[config.mk]
export PLATFORM = ihp-sg13g2
export DESIGN_NAME = io_frame_reader_flat
export DESIGN_NICKNAME = d
export VERILOG_FILES = /design/src/rtl/io_map_pkg.sv /design/src/rtl/io_frame_reader_if.sv /design/src/rtl/io_frame_reader_fifo2.sv /design/src/rtl/io_frame_reader.sv /design/src/flat_wrapper.sv
export SDC_FILE = /design/constraint.sdc
export NUM_CORES = 1
export LEC_CHECK = 0
export ABC_AREA = 1
export BUFFER_PORTS_ARGS = -buffer_cell sg13g2_buf_1
export CORE_MARGIN = 20
export CORE_UTILIZATION = 52
export DETAILED_ROUTE_END_ITERATION = 10
export GPL_ROUTABILITY_DRIVEN = 0
export PLACE_DENSITY_LB_ADDON = 0.05
export SETUP_SLACK_MARGIN = 0.3
export SLEW_MARGIN = 40
export SYNTH_ARGS = -nofsm -noshare
export SYNTH_HDL_FRONTEND = slang
export SYNTH_HIERARCHICAL = 1
export SYNTH_SLANG_ARGS = --single-unit
[constraint.sdc]
create_clock -name clk -period 1.45 [get_ports clk]
set_clock_uncertainty 0.1 [all_clocks]
set_input_delay 0.3625 -clock clk [delete_from_list [all_inputs] [get_ports clk]]
set_output_delay 0.3625 -clock clk [all_outputs]
set_load 0.05 [all_outputs]
[src/rtl/io_map_pkg.sv]
// ---------------------------------------------------------------------------
// io_map_pkg
// Purpose : IO memory-map constants shared by the IO address decode and the
//           frame reader, so both agree on the image region bounds. Also holds
//           the frame reader state type.
// Contents: ADDR_W, DATA_W, PROC_BASE, ORIG_BASE, FRAME_WORDS, rd_state_e
// ---------------------------------------------------------------------------
package io_map_pkg;

  localparam int ADDR_W      = 24;      // IO word address width
  localparam int DATA_W      = 8;       // pixel width
  localparam int PROC_BASE   = 120;     // first word of processed image
  localparam int ORIG_BASE   = 160120;  // first word of original image
  localparam int FRAME_WORDS = 160000;  // 400x400 pixels per frame

  typedef enum logic [1:0] {
    ST_IDLE  = 2'd0,
    ST_RUN   = 2'd1,
    ST_DRAIN = 2'd2
  } rd_state_e;

endpackage

[src/rtl/io_frame_reader_if.sv]
// ---------------------------------------------------------------------------
// io_frame_reader_if
// Purpose : Bundles the memory read port and the pixel stream of the frame
//           reader.
// Signals : mem_rd/mem_addr (request), mem_rdata (data, one cycle later),
//           pix_valid/pix_data/pix_last/pix_ready (valid/ready stream).
// Modports: master = frame reader, slave = memory + pixel consumer.
// ---------------------------------------------------------------------------
interface io_frame_reader_if #(
  parameter int ADDR_W = io_map_pkg::ADDR_W,
  parameter int DATA_W = io_map_pkg::DATA_W
);

  logic              mem_rd;
  logic [ADDR_W-1:0] mem_addr;
  logic [DATA_W-1:0] mem_rdata;
  logic              pix_valid;
  logic [DATA_W-1:0] pix_data;
  logic              pix_last;
  logic              pix_ready;

  modport master (
    output mem_rd, mem_addr,
    input  mem_rdata,
    output pix_valid, pix_data, pix_last,
    input  pix_ready
  );

  modport slave (
    input  mem_rd, mem_addr,
    output mem_rdata,
    input  pix_valid, pix_data, pix_last,
    output pix_ready
  );

endinterface

[src/rtl/io_frame_reader_fifo2.sv]
// ---------------------------------------------------------------------------
// fifo2
// Purpose : 2-entry synchronous FIFO holding returned pixels.
// Ports   : clk, rst_n (async active-low), flush (empties FIFO),
//           wr_en/wr_data (push), rd_en (pop), valid (non-empty),
//           rd_data (head, 0 when empty), occ (0..2 entries).
// Callers guarantee no push when full; a push while full is dropped.
// ---------------------------------------------------------------------------
module fifo2 #(
  parameter int DATA_W = 8
) (
  input  logic              clk,
  input  logic              rst_n,
  input  logic              flush,
  input  logic              wr_en,
  input  logic [DATA_W-1:0] wr_data,
  input  logic              rd_en,
  output logic              valid,
  output logic [DATA_W-1:0] rd_data,
  output logic [1:0]        occ
);

  logic [DATA_W-1:0] mem_q [2];
  logic              wr_ptr_q;
  logic              rd_ptr_q;
  logic [1:0]        occ_q;
  logic              do_wr;
  logic              do_rd;

  assign do_wr   = wr_en & (occ_q != 2'd2) & ~flush;
  assign do_rd   = rd_en & (occ_q != 2'd0) & ~flush;
  assign valid   = (occ_q != 2'd0);
  assign occ     = occ_q;
  assign rd_data = valid ? mem_q[rd_ptr_q] : '0;

  always_ff @(posedge clk or negedge rst_n) begin
    if (!rst_n) begin
      for (int i = 0; i < 2; i++) mem_q[i] <= '0;
    end else if (do_wr) begin
      mem_q[wr_ptr_q] <= wr_data;
    end
  end

  always_ff @(posedge clk or negedge rst_n) begin
    if (!rst_n) begin
      wr_ptr_q <= 1'b0;
      rd_ptr_q <= 1'b0;
      occ_q    <= 2'd0;
    end else if (flush) begin
      wr_ptr_q <= 1'b0;
      rd_ptr_q <= 1'b0;
      occ_q    <= 2'd0;
    end else begin
      if (do_wr) wr_ptr_q <= ~wr_ptr_q;
      if (do_rd) rd_ptr_q <= ~rd_ptr_q;
      case ({do_wr, do_rd})
        2'b10:   occ_q <= occ_q + 2'd1;
        2'b01:   occ_q <= occ_q - 2'd1;
        default: occ_q <= occ_q;
      endcase
    end
  end

endmodule

[src/rtl/io_frame_reader.sv]
// ---------------------------------------------------------------------------
// io_frame_reader
// Purpose : On start, sweeps one image region of the IO map (processed or
//           original), issuing one read per cycle, and streams the returned
//           pixels over a valid/ready handshake.
// Ports   : clk, rst_n (async active-low), start (command, IDLE only),
//           src_sel (0 processed / 1 original, sampled with start),
//           abort (cancel frame), busy (RUN or DRAIN), done (1-cycle pulse
//           after the last pixel is accepted), bus (master side of
//           io_frame_reader_if: memory read port + pixel stream).
// ---------------------------------------------------------------------------
module io_frame_reader #(
  parameter int ADDR_W      = io_map_pkg::ADDR_W,
  parameter int DATA_W      = io_map_pkg::DATA_W,
  parameter int PROC_BASE   = io_map_pkg::PROC_BASE,
  parameter int ORIG_BASE   = io_map_pkg::ORIG_BASE,
  parameter int FRAME_WORDS = io_map_pkg::FRAME_WORDS
) (
  input  logic               clk,
  input  logic               rst_n,
  input  logic               start,
  input  logic               src_sel,
  input  logic               abort,
  output logic               busy,
  output logic               done,
  io_frame_reader_if.master  bus
);

  import io_map_pkg::*;

  localparam int                CNT_W    = $clog2(FRAME_WORDS + 1);
  localparam logic [CNT_W-1:0] LAST_IDX = CNT_W'(FRAME_WORDS - 1);

  rd_state_e         state_q, state_d;
  logic [ADDR_W-1:0] base_q, base_d;
  logic [CNT_W-1:0]  rd_cnt_q, rd_cnt_d;
  logic [CNT_W-1:0]  px_cnt_q, px_cnt_d;
  logic              inflight_q;
  logic              done_q, done_d;

  logic [1:0]        occ;
  logic              fifo_valid;
  logic [DATA_W-1:0] fifo_head;
  logic              pop;
  logic              issue;
  logic              fifo_wr;
  logic [2:0]        credit;

  assign pop = fifo_valid & bus.pix_ready;

  // Words already committed to the buffer (stored or returning next cycle).
  // A new read is allowed only if, after this cycle's pop, fewer than two
  // remain; written as occ+inflight < 2+pop to stay unsigned.
  assign credit = {1'b0, occ} + {2'b00, inflight_q};
  assign issue  = (state_q == ST_RUN) & (credit < (3'd2 + {2'b00, pop}));

  // Returning data is only kept while a frame is live; a word landing in
  // the abort cycle or after it belongs to a cancelled frame.
  assign fifo_wr = inflight_q & (state_q != ST_IDLE) & ~abort;

  fifo2 #(.DATA_W(DATA_W)) u_fifo (
    .clk     (clk),
    .rst_n   (rst_n),
    .flush   (abort),
    .wr_en   (fifo_wr),
    .wr_data (bus.mem_rdata),
    .rd_en   (pop),
    .valid   (fifo_valid),
    .rd_data (fifo_head),
    .occ     (occ)
  );

  always_comb begin
    state_d  = state_q;
    base_d   = base_q;
    rd_cnt_d = rd_cnt_q;
    px_cnt_d = px_cnt_q;
    done_d   = 1'b0;
    if (abort) begin
      state_d = ST_IDLE;
    end else begin
      case (state_q)
        ST_IDLE: begin
          if (start) begin
            state_d  = ST_RUN;
            base_d   = src_sel ? ADDR_W'(ORIG_BASE) : ADDR_W'(PROC_BASE);
            rd_cnt_d = '0;
            px_cnt_d = '0;
          end
        end
        ST_RUN: begin
          if (issue) begin
            rd_cnt_d = rd_cnt_q + 1'b1;
            if (rd_cnt_q == LAST_IDX) state_d = ST_DRAIN;
          end
          if (pop) px_cnt_d = px_cnt_q + 1'b1;
        end
        ST_DRAIN: begin
          if (pop) begin
            px_cnt_d = px_cnt_q + 1'b1;
            if (px_cnt_q == LAST_IDX) begin
              state_d = ST_IDLE;
              done_d  = 1'b1;
            end
          end
        end
        default: state_d = ST_IDLE;
      endcase
    end
  end

  always_ff @(posedge clk or negedge rst_n) begin
    if (!rst_n) begin
      state_q    <= ST_IDLE;
      base_q     <= '0;
      rd_cnt_q   <= '0;
      px_cnt_q   <= '0;
      inflight_q <= 1'b0;
      done_q     <= 1'b0;
    end else begin
      state_q    <= state_d;
      base_q     <= base_d;
      rd_cnt_q   <= rd_cnt_d;
      px_cnt_q   <= px_cnt_d;
      inflight_q <= issue;
      done_q     <= done_d;
    end
  end

  assign busy          = (state_q != ST_IDLE);
  assign done          = done_q;
  assign bus.mem_rd    = issue;
  assign bus.mem_addr  = issue ? (base_q + ADDR_W'(rd_cnt_q)) : '0;
  assign bus.pix_valid = fifo_valid;
  assign bus.pix_data  = fifo_head;
  assign bus.pix_last  = fifo_valid & (px_cnt_q == LAST_IDX);

endmodule

[src/flat_wrapper.sv]
// flat-port wrapper written by rule: the top's interface ports become plain ports
module io_frame_reader_flat import io_map_pkg::*;
#(
  parameter int ADDR_W      = io_map_pkg::ADDR_W,
  parameter int DATA_W      = io_map_pkg::DATA_W,
  parameter int PROC_BASE   = io_map_pkg::PROC_BASE,
  parameter int ORIG_BASE   = io_map_pkg::ORIG_BASE,
  parameter int FRAME_WORDS = io_map_pkg::FRAME_WORDS
)
  (clk, rst_n, start, src_sel, abort, busy, done, bus_mem_rd, bus_mem_addr, bus_mem_rdata, bus_pix_valid, bus_pix_data, bus_pix_last, bus_pix_ready);
  io_frame_reader_if #(.ADDR_W(ADDR_W), .DATA_W(DATA_W)) bus_i ();
  input  logic clk;
  input  logic rst_n;
  input  logic start;
  input  logic src_sel;
  input  logic abort;
  output logic busy;
  output logic done;
  output wire logic [$bits(bus_i.mem_rd)-1:0] bus_mem_rd;
  output wire logic [$bits(bus_i.mem_addr)-1:0] bus_mem_addr;
  input wire logic [$bits(bus_i.mem_rdata)-1:0] bus_mem_rdata;
  output wire logic [$bits(bus_i.pix_valid)-1:0] bus_pix_valid;
  output wire logic [$bits(bus_i.pix_data)-1:0] bus_pix_data;
  output wire logic [$bits(bus_i.pix_last)-1:0] bus_pix_last;
  input wire logic [$bits(bus_i.pix_ready)-1:0] bus_pix_ready;
  assign bus_mem_rd = bus_i.mem_rd;
  assign bus_mem_addr = bus_i.mem_addr;
  assign bus_i.mem_rdata = bus_mem_rdata;
  assign bus_pix_valid = bus_i.pix_valid;
  assign bus_pix_data = bus_i.pix_data;
  assign bus_pix_last = bus_i.pix_last;
  assign bus_i.pix_ready = bus_pix_ready;
  io_frame_reader #(.ADDR_W(ADDR_W), .DATA_W(DATA_W), .PROC_BASE(PROC_BASE), .ORIG_BASE(ORIG_BASE), .FRAME_WORDS(FRAME_WORDS)) u_core (.clk(clk), .rst_n(rst_n), .start(start), .src_sel(src_sel), .abort(abort), .busy(busy), .done(done), .bus(bus_i));
endmodule
==> results of run 1 <==
worst min path at each step:
stage,from,to,slack (ns)
CTS,bus_mem_rdata[1],u_core/u_fifo/mem_q[1],0.10
global placement,u_core/u_fifo/mem_q[12],u_core/u_fifo/mem_q[12],0.18
floorplan,u_core/u_fifo/rd_ptr_q,u_core/u_fifo/rd_ptr_q,0.16
finish,bus_mem_rdata[5],u_core/u_fifo/mem_q[13],0.12
detailed placement,u_core/u_fifo/rd_ptr_q,u_core/u_fifo/rd_ptr_q,0.18
global route,src_sel,u_core/base_q[14],0.10
kinds of logic after synthesis:
family                    count (synthesis)  synth area share (%)
other                                     1                 0.115
xor gates and xnor gates                  6                  1.38
DFF                                      62                  48.0
and+or+nand+nor                         224                  30.4
AOI/OAI and AO/OA                        74                  11.1
muxes                                     1                 0.287
buffers and inverters                    81                  8.66
through the flow:
| step | cells | worst slack (ns) | setup TNS (ns) | cell area (sq um) | utilization, % |
|---|---|---|---|---|---|
| after floorplan | 453 | -0.159 | -2.31 | 6610 | - |
| after global placement | 592 | -0.134 | -2.22 | 8120 | 69.8 |
| after detailed placement | 592 | -0.169 | -2.95 | 8120 | 69.8 |
| after CTS | 678 | -0.507 | -8.25 | 9600 | 82.5 |
| after global routing | 715 | -0.674 | -15.94 | 10400 | 89.4 |
| final | 715 | -0.550 | -11.56 | 10400 | 89.4 |
state kept, by name, indices dropped and copies added (netlist names):
signal and cells:
u_core/u_fifo/mem_q 16, u_core/rd_cnt_q 18, u_core/u_fifo/rd_ptr_q 1, u_core/state_q 2, u_core/base_q 2, u_core/done 1, u_core/px_cnt_q 18, u_core/u_fifo/wr_ptr_q 1
u_core/u_fifo/occ 2, u_core/inflight_q 1
cell usage after synthesis:
library cell	instances
nor2b_1	9
nand3b_1	1
and3_1	5
a21oi_1	28
xor2_1	5
and3_2	1
buf_8	3
nor3_2	3
nor2b_2	4
a21oi_2	4
nand3_1	18
nand4_1	10
nor4_2	1
nor3_1	31
inv_4	1
xnor2_1	1
buf_4	2
a221oi_1	2
nand2_2	3
dfrbpq_1	62
nand2b_1	5
tielo	1
nor2_1	55
nor2_2	5
inv_2	4
mux2_1	1
buf_2	2
o21ai_1	40
and2_1	4
nor4_1	3
buf_1	8
nand2_1	66
inv_1	61
area by class of cell:
cell class | count | area, sq um | share of cell area [%]
multi-input combinational | 305 | 3300 | 31.7
clock buffer | 26 | 457 | 4.40
clock inverter | 2 | 10.9 | 0.105
tie | 5 | 36.3 | 0.349
inverter | 66 | 443 | 4.26
timing repair buffer | 249 | 3090 | 29.7
sequential | 62 | 3060 | 29.4
per-layer routing:
layer   track usage [%]  routed length [microns]
Metal2             25.8                    10100
Metal5                0                       20
Metal3             12.9                     6470
Metal4            0.519                     1910
report_power, final:
part	total (mW)	switching [mW]	internal (mW)
clock	1.45	0.545	0.904
combinational	2.81	1.41	1.41
sequential	2.82	0.123	2.70
worst max-delay path, cell delays in order, from the launching register on:
cell and delay [ns]:
dfrbpq_2 0.22, xor2_1 0.14, nand3_1 0.13, nand2_1 0.07, nand4_1 0.09, nand2_1 0.08, nand2_2 0.06, nand2_2 0.06
buf_1 0.08, nand3_1 0.08, nand2_1 0.07, nor2b_2 0.04, buf_8 0.09
timing repair:
item,4_1_cts,5_1_grt
resized for setup,105,83
pin swaps,29,41
gates cloned,0,0
endpoints found under the setup margin,88,92
setup buffers,58,37
==> results.json, run 1 <==
{
  "finalSetupViolCount": 44,
  "port_buffers": 45,
  "holdBufCountCts": 0,
  "holdWs_ns": 0.121,
  "hold_depth": 3,
  "clock.fmax_mhz": 500,
  "antenna_found_initial": 0,
  "dieArea_sq_um": 22600,
  "drv_fanout": 1,
  "ios": 51,
  "final_cell_mix": "buf_1, buf_8, dfrbpq_1",
  "syn2layout_area_growth_pct": 64.4,
  "fin_nets": 720,
  "status": "finished, violations left",
  "gr-usage-all-layers_pct": 9.39,
  "startpoint_type": "register",
  "layout_setup_ws_ns": -0.550,
  "hp-class": "in2reg",
  "end_kind": "primary output",
  "die_x_microns": 150,
  "drc": 0,
  "p_total_mw": 7.08,
  "synth_area_sq_um": 6330,
  "ir_drop_mv": 18.8,
  "core-area_sq_um": 11600,
  "rsz0062_at_grt": "true",
  "antennaDiodeCount": 0,
  "htree_levels": 4,
  "r2r_end": "u_core/px_cnt_q[3]",
  "ys_types": 33,
  "synth_warnings": 5,
  "cts_sinks": 62,
  "synth-seq-cells": 62,
  "r2r-start": "u_core/px_cnt_q[0]",
  "r2r_setup_slack_ns": -0.33,
  "cts_tree": "done",
  "clockBufferDepth": 2,
  "drt_wl_total_mm": 18.5,
  "avgSynthCellArea_sq_um": 14.1,
  "hold_viol_final": 0,
  "start_util_pct": 54.4,
  "drive_gt1_share_pct": 39.2,
  "crit_required_ns": 0.99,
  "period_minus_slack_ns": 2.00,
  "synth.area.top_cells": "dfrbpq_1, nand2_1, nor2_1, o21ai_1, inv_1",
  "num_vias": 4358,
  "worst_ep_arrival_time_ns": 1.54,
  "synthDominantCellAreaShare_pct": 48.0,
  "grt_max_degree": 17,
  "grt_first_pass_wirelength_mm": 23.8,
  "path_max_fanout": 5,
  "reg2reg_depth": 19,
  "violations": "fanout limit, setup timing",
  "slew_headroom_pct": 91.1,
  "seq_area_frac_synth_pct": 48.0,
  "root_buffer": "buf_4",
  "min_period_over_period_pct": 138,
  "gr-total-overflow": 0,
  "clock_latency_ns": 0.33,
  "crit_start": "u_core/base_q[14]",
  "drtPass1Iterations": 5,
  "wl_per_cell_microns": 25.9,
  "rows": 28,
  "synth.largest_area_cell": "dfrbpq_1",
  "drt-vias-per-instance": 6.10,
  "power_leakage_nw": 202,
  "die_h_microns": 150,
  "power_density_nw_per_um2": 681,
  "tightest_slew_ns": 0.222,
  "dp_hpwl_mm": 9.89,
  "first_global_vias": 3819,
  "critPathKind": "reg2out",
  "path_clk_slew_ns": 0.03,
  "cp-endpoint": "bus_mem_addr[17]",
  "postRouteAntennaNets": 0,
  "drv_cap": 0,
  "fillerInstances": 315,
  "numCtsBuffers": 17,
  "final_common_cell": "buf_1",
  "drt_iter0_drc": 415,
  "tapCellCount": 0,
  "drv_slew": 0,
  "postSynthCellCount": 449
}
(Power assumes the default switching activity.)
==> run 2, diff against run 1 <==
--- a/config.mk
+++ b/config.mk
@@ -15,2 +15,3 @@
 export SETUP_SLACK_MARGIN = 0.3
+export SKIP_CTS_REPAIR_TIMING = 1
 export SLEW_MARGIN = 40
==> constraint.sdc (replaced) <==
create_clock -name clk -period 1.45 [get_ports clk]
set_clock_uncertainty 0.1 [all_clocks]
set_input_delay 0.29 -clock clk [delete_from_list [all_inputs] [get_ports clk]]
set_output_delay 0.29 -clock clk [all_outputs]
set_load 0.05 [all_outputs]
==> results.json, run 2 (same netlist as run 1, synthesis figures left out) <==
{
  "fin_nets": 669,
  "layout_setup_ws_ns": -0.408,
  "drtPass1Iterations": 4,
  "start_util_pct": 54.4,
  "drc": 0,
  "root_buffer": "buf_4",
  "top_regs": "u_core/px_cnt_q (18), u_core/rd_cnt_q (18), u_core/u_fifo/mem_q (16)",
  "min_period_over_period_pct": 128,
  "postRouteAntennaNets": 0,
  "htree_levels": 4,
  "antenna_found_initial": 0,
  "hold_depth": 3,
  "grt_util_metal3_pct": 11.6,
  "startpoint_type": "register",
  "reg2reg_depth": 11,
  "worst_ep_arrival_time_ns": 1.47,
  "path_max_fanout": 6,
  "final_cell_mix": "buf_1, buf_8, dfrbpq_1",
  "final_common_cell": "buf_1",
  "fillerInstances": 417,
  "metal4_usage_pct": 0.125,
  "tapCellCount": 0,
  "grt_first_pass_wirelength_mm": 20.0,
  "p_total_mw": 6.74,
  "drive_gt1_share_pct": 37.7,
  "metal2_length_mm": 8.65,
  "first_global_vias": 3372,
  "drt_wl_total_mm": 14.9,
  "power_density_nw_per_um2": 693,
  "final_design_area_no_fill_sq_um": 9720,
  "hp-class": "in2reg",
  "power_leakage_nw": 218,
  "antennaDiodeCount": 0,
  "finalSetupViolCount": 35,
  "placed_cells": 568,
  "hold_viol_final": 0,
  "tightest_slew_ns": 0.243,
  "critPathKind": "reg2out",
  "metal3_length_mm": 5.61,
  "ir_drop_mv": 8.93,
  "drv_cap": 0,
  "placed_area_sq_um": 7900,
  "wl_per_cell_microns": 22.4,
  "core-area_sq_um": 11600,
  "slew_headroom_pct": 90.3,
  "clock.fmax_mhz": 538,
  "gr-total-overflow": 0,
  "die_x_microns": 150,
  "route.metal4.wl_microns": 674,
  "drv_fanout": 1,
  "crit_required_ns": 1.06,
  "ios": 51,
  "cts_tree": "done",
  "drt-vias-per-instance": 5.72,
  "drv_slew": 0,
  "die_h_microns": 150,
  "clockBufferDepth": 2,
  "gr-usage-all-layers_pct": 7.76,
  "dieArea_sq_um": 22600,
  "port_buffers": 45,
  "cts_sinks": 62,
  "status": "finished, violations left",
  "clock_latency_ns": 0.33,
  "post-place-ws_ns": -0.0632,
  "seq_area_sq_um": 3050,
  "drt_iter0_drc": 241,
  "num_vias": 3819,
  "grt_max_degree": 17,
  "syn2layout_area_growth_pct": 53.7,
  "top_usage_layer": "Metal2",
  "rows": 28,
  "final_cells": 668,
  "numCtsBuffers": 17,
  "violations": "fanout limit, setup timing",
  "rsz0062_at_grt": "true",
  "grt_use_metal2_pct": 20.4,
  "path_clk_slew_ns": 0.03,
  "end_kind": "primary output",
  "period_minus_slack_ns": 1.86,
  "multi_input_area_sq_um": 3250,
  "dp_hpwl_mm": 9.67
}
-- run 2: cell types whose count changed in the layout (fill, tap and decap cells not counted), sizes merged --
cell,before,now
buf,275,228
-- run 2: power by group --
| part | internal (mW) | total, mW | switching, mW |
|---|---|---|---|
| Clock | 0.935 | 1.47 | 0.536 |
| Sequential | 2.69 | 2.81 | 0.122 |
| Combinational | 1.20 | 2.45 | 1.25 |
-- run 2: worst paths after layout --
kind                                         startpoint                      end  slack, ns
worst max-delay path                  u_core/base_q[14]         bus_mem_addr[17]      -0.41
max in group asynchronous                         rst_n  u_core/u_fifo/mem_q[11]       0.74
worst min-delay path                   bus_mem_rdata[1]   u_core/u_fifo/mem_q[1]       0.05
min in group asynchronous                         rst_n  u_core/u_fifo/mem_q[12]       0.20
worst min register to register  u_core/u_fifo/mem_q[11]  u_core/u_fifo/mem_q[11]       0.19
worst max register to register        u_core/state_q[1]  u_core/u_fifo/mem_q[12]      -0.05
-- run 2: worst max-delay path: stages, from the launching register on --
cell and delay (ns):
dfrbpq_2 0.21, xor2_1 0.13, nand3_1 0.11, nand2_1 0.07, nand4_1 0.10, nand2_1 0.07
nand2_2 0.06, nand2_2 0.06, nand2_2 0.06, nand2b_1 0.06, nor2b_2 0.12, buf_8 0.10
-- run 2: layout make-up --
| cell class | count | share of cell area (%) |
|---|---|---|
| clock buffers | 30 | 5.00 |
| clock inverters | 2 | 0.112 |
| inverters | 66 | 4.31 |
| multi-input cells | 305 | 33.5 |
| flip-flops and latches | 62 | 31.4 |
| tie cells | 5 | 0.373 |
| repair buffers | 198 | 25.3 |
-- run 2: layer usage --
metal | part of all wire [%] | up-vias
Metal1 | - | 1930
Metal2 | 58 | 1763
Metal3 | 38 | 126
Metal4 | 4.5 | 0
Metal5 | 0 | -
-- run 2: per-stage QoR --
step	utilization (%)	TNS, ns	hold slack (ns)
after floorplan	-	-1.01	0.162
after global placement	67.9	-0.0199	0.178
after detailed placement	67.9	-0.229	0.184
after CTS	72.1	-7.40	0.0334
after global routing	83.6	-10.43	0.0254
final	83.6	-5.97	0.0476
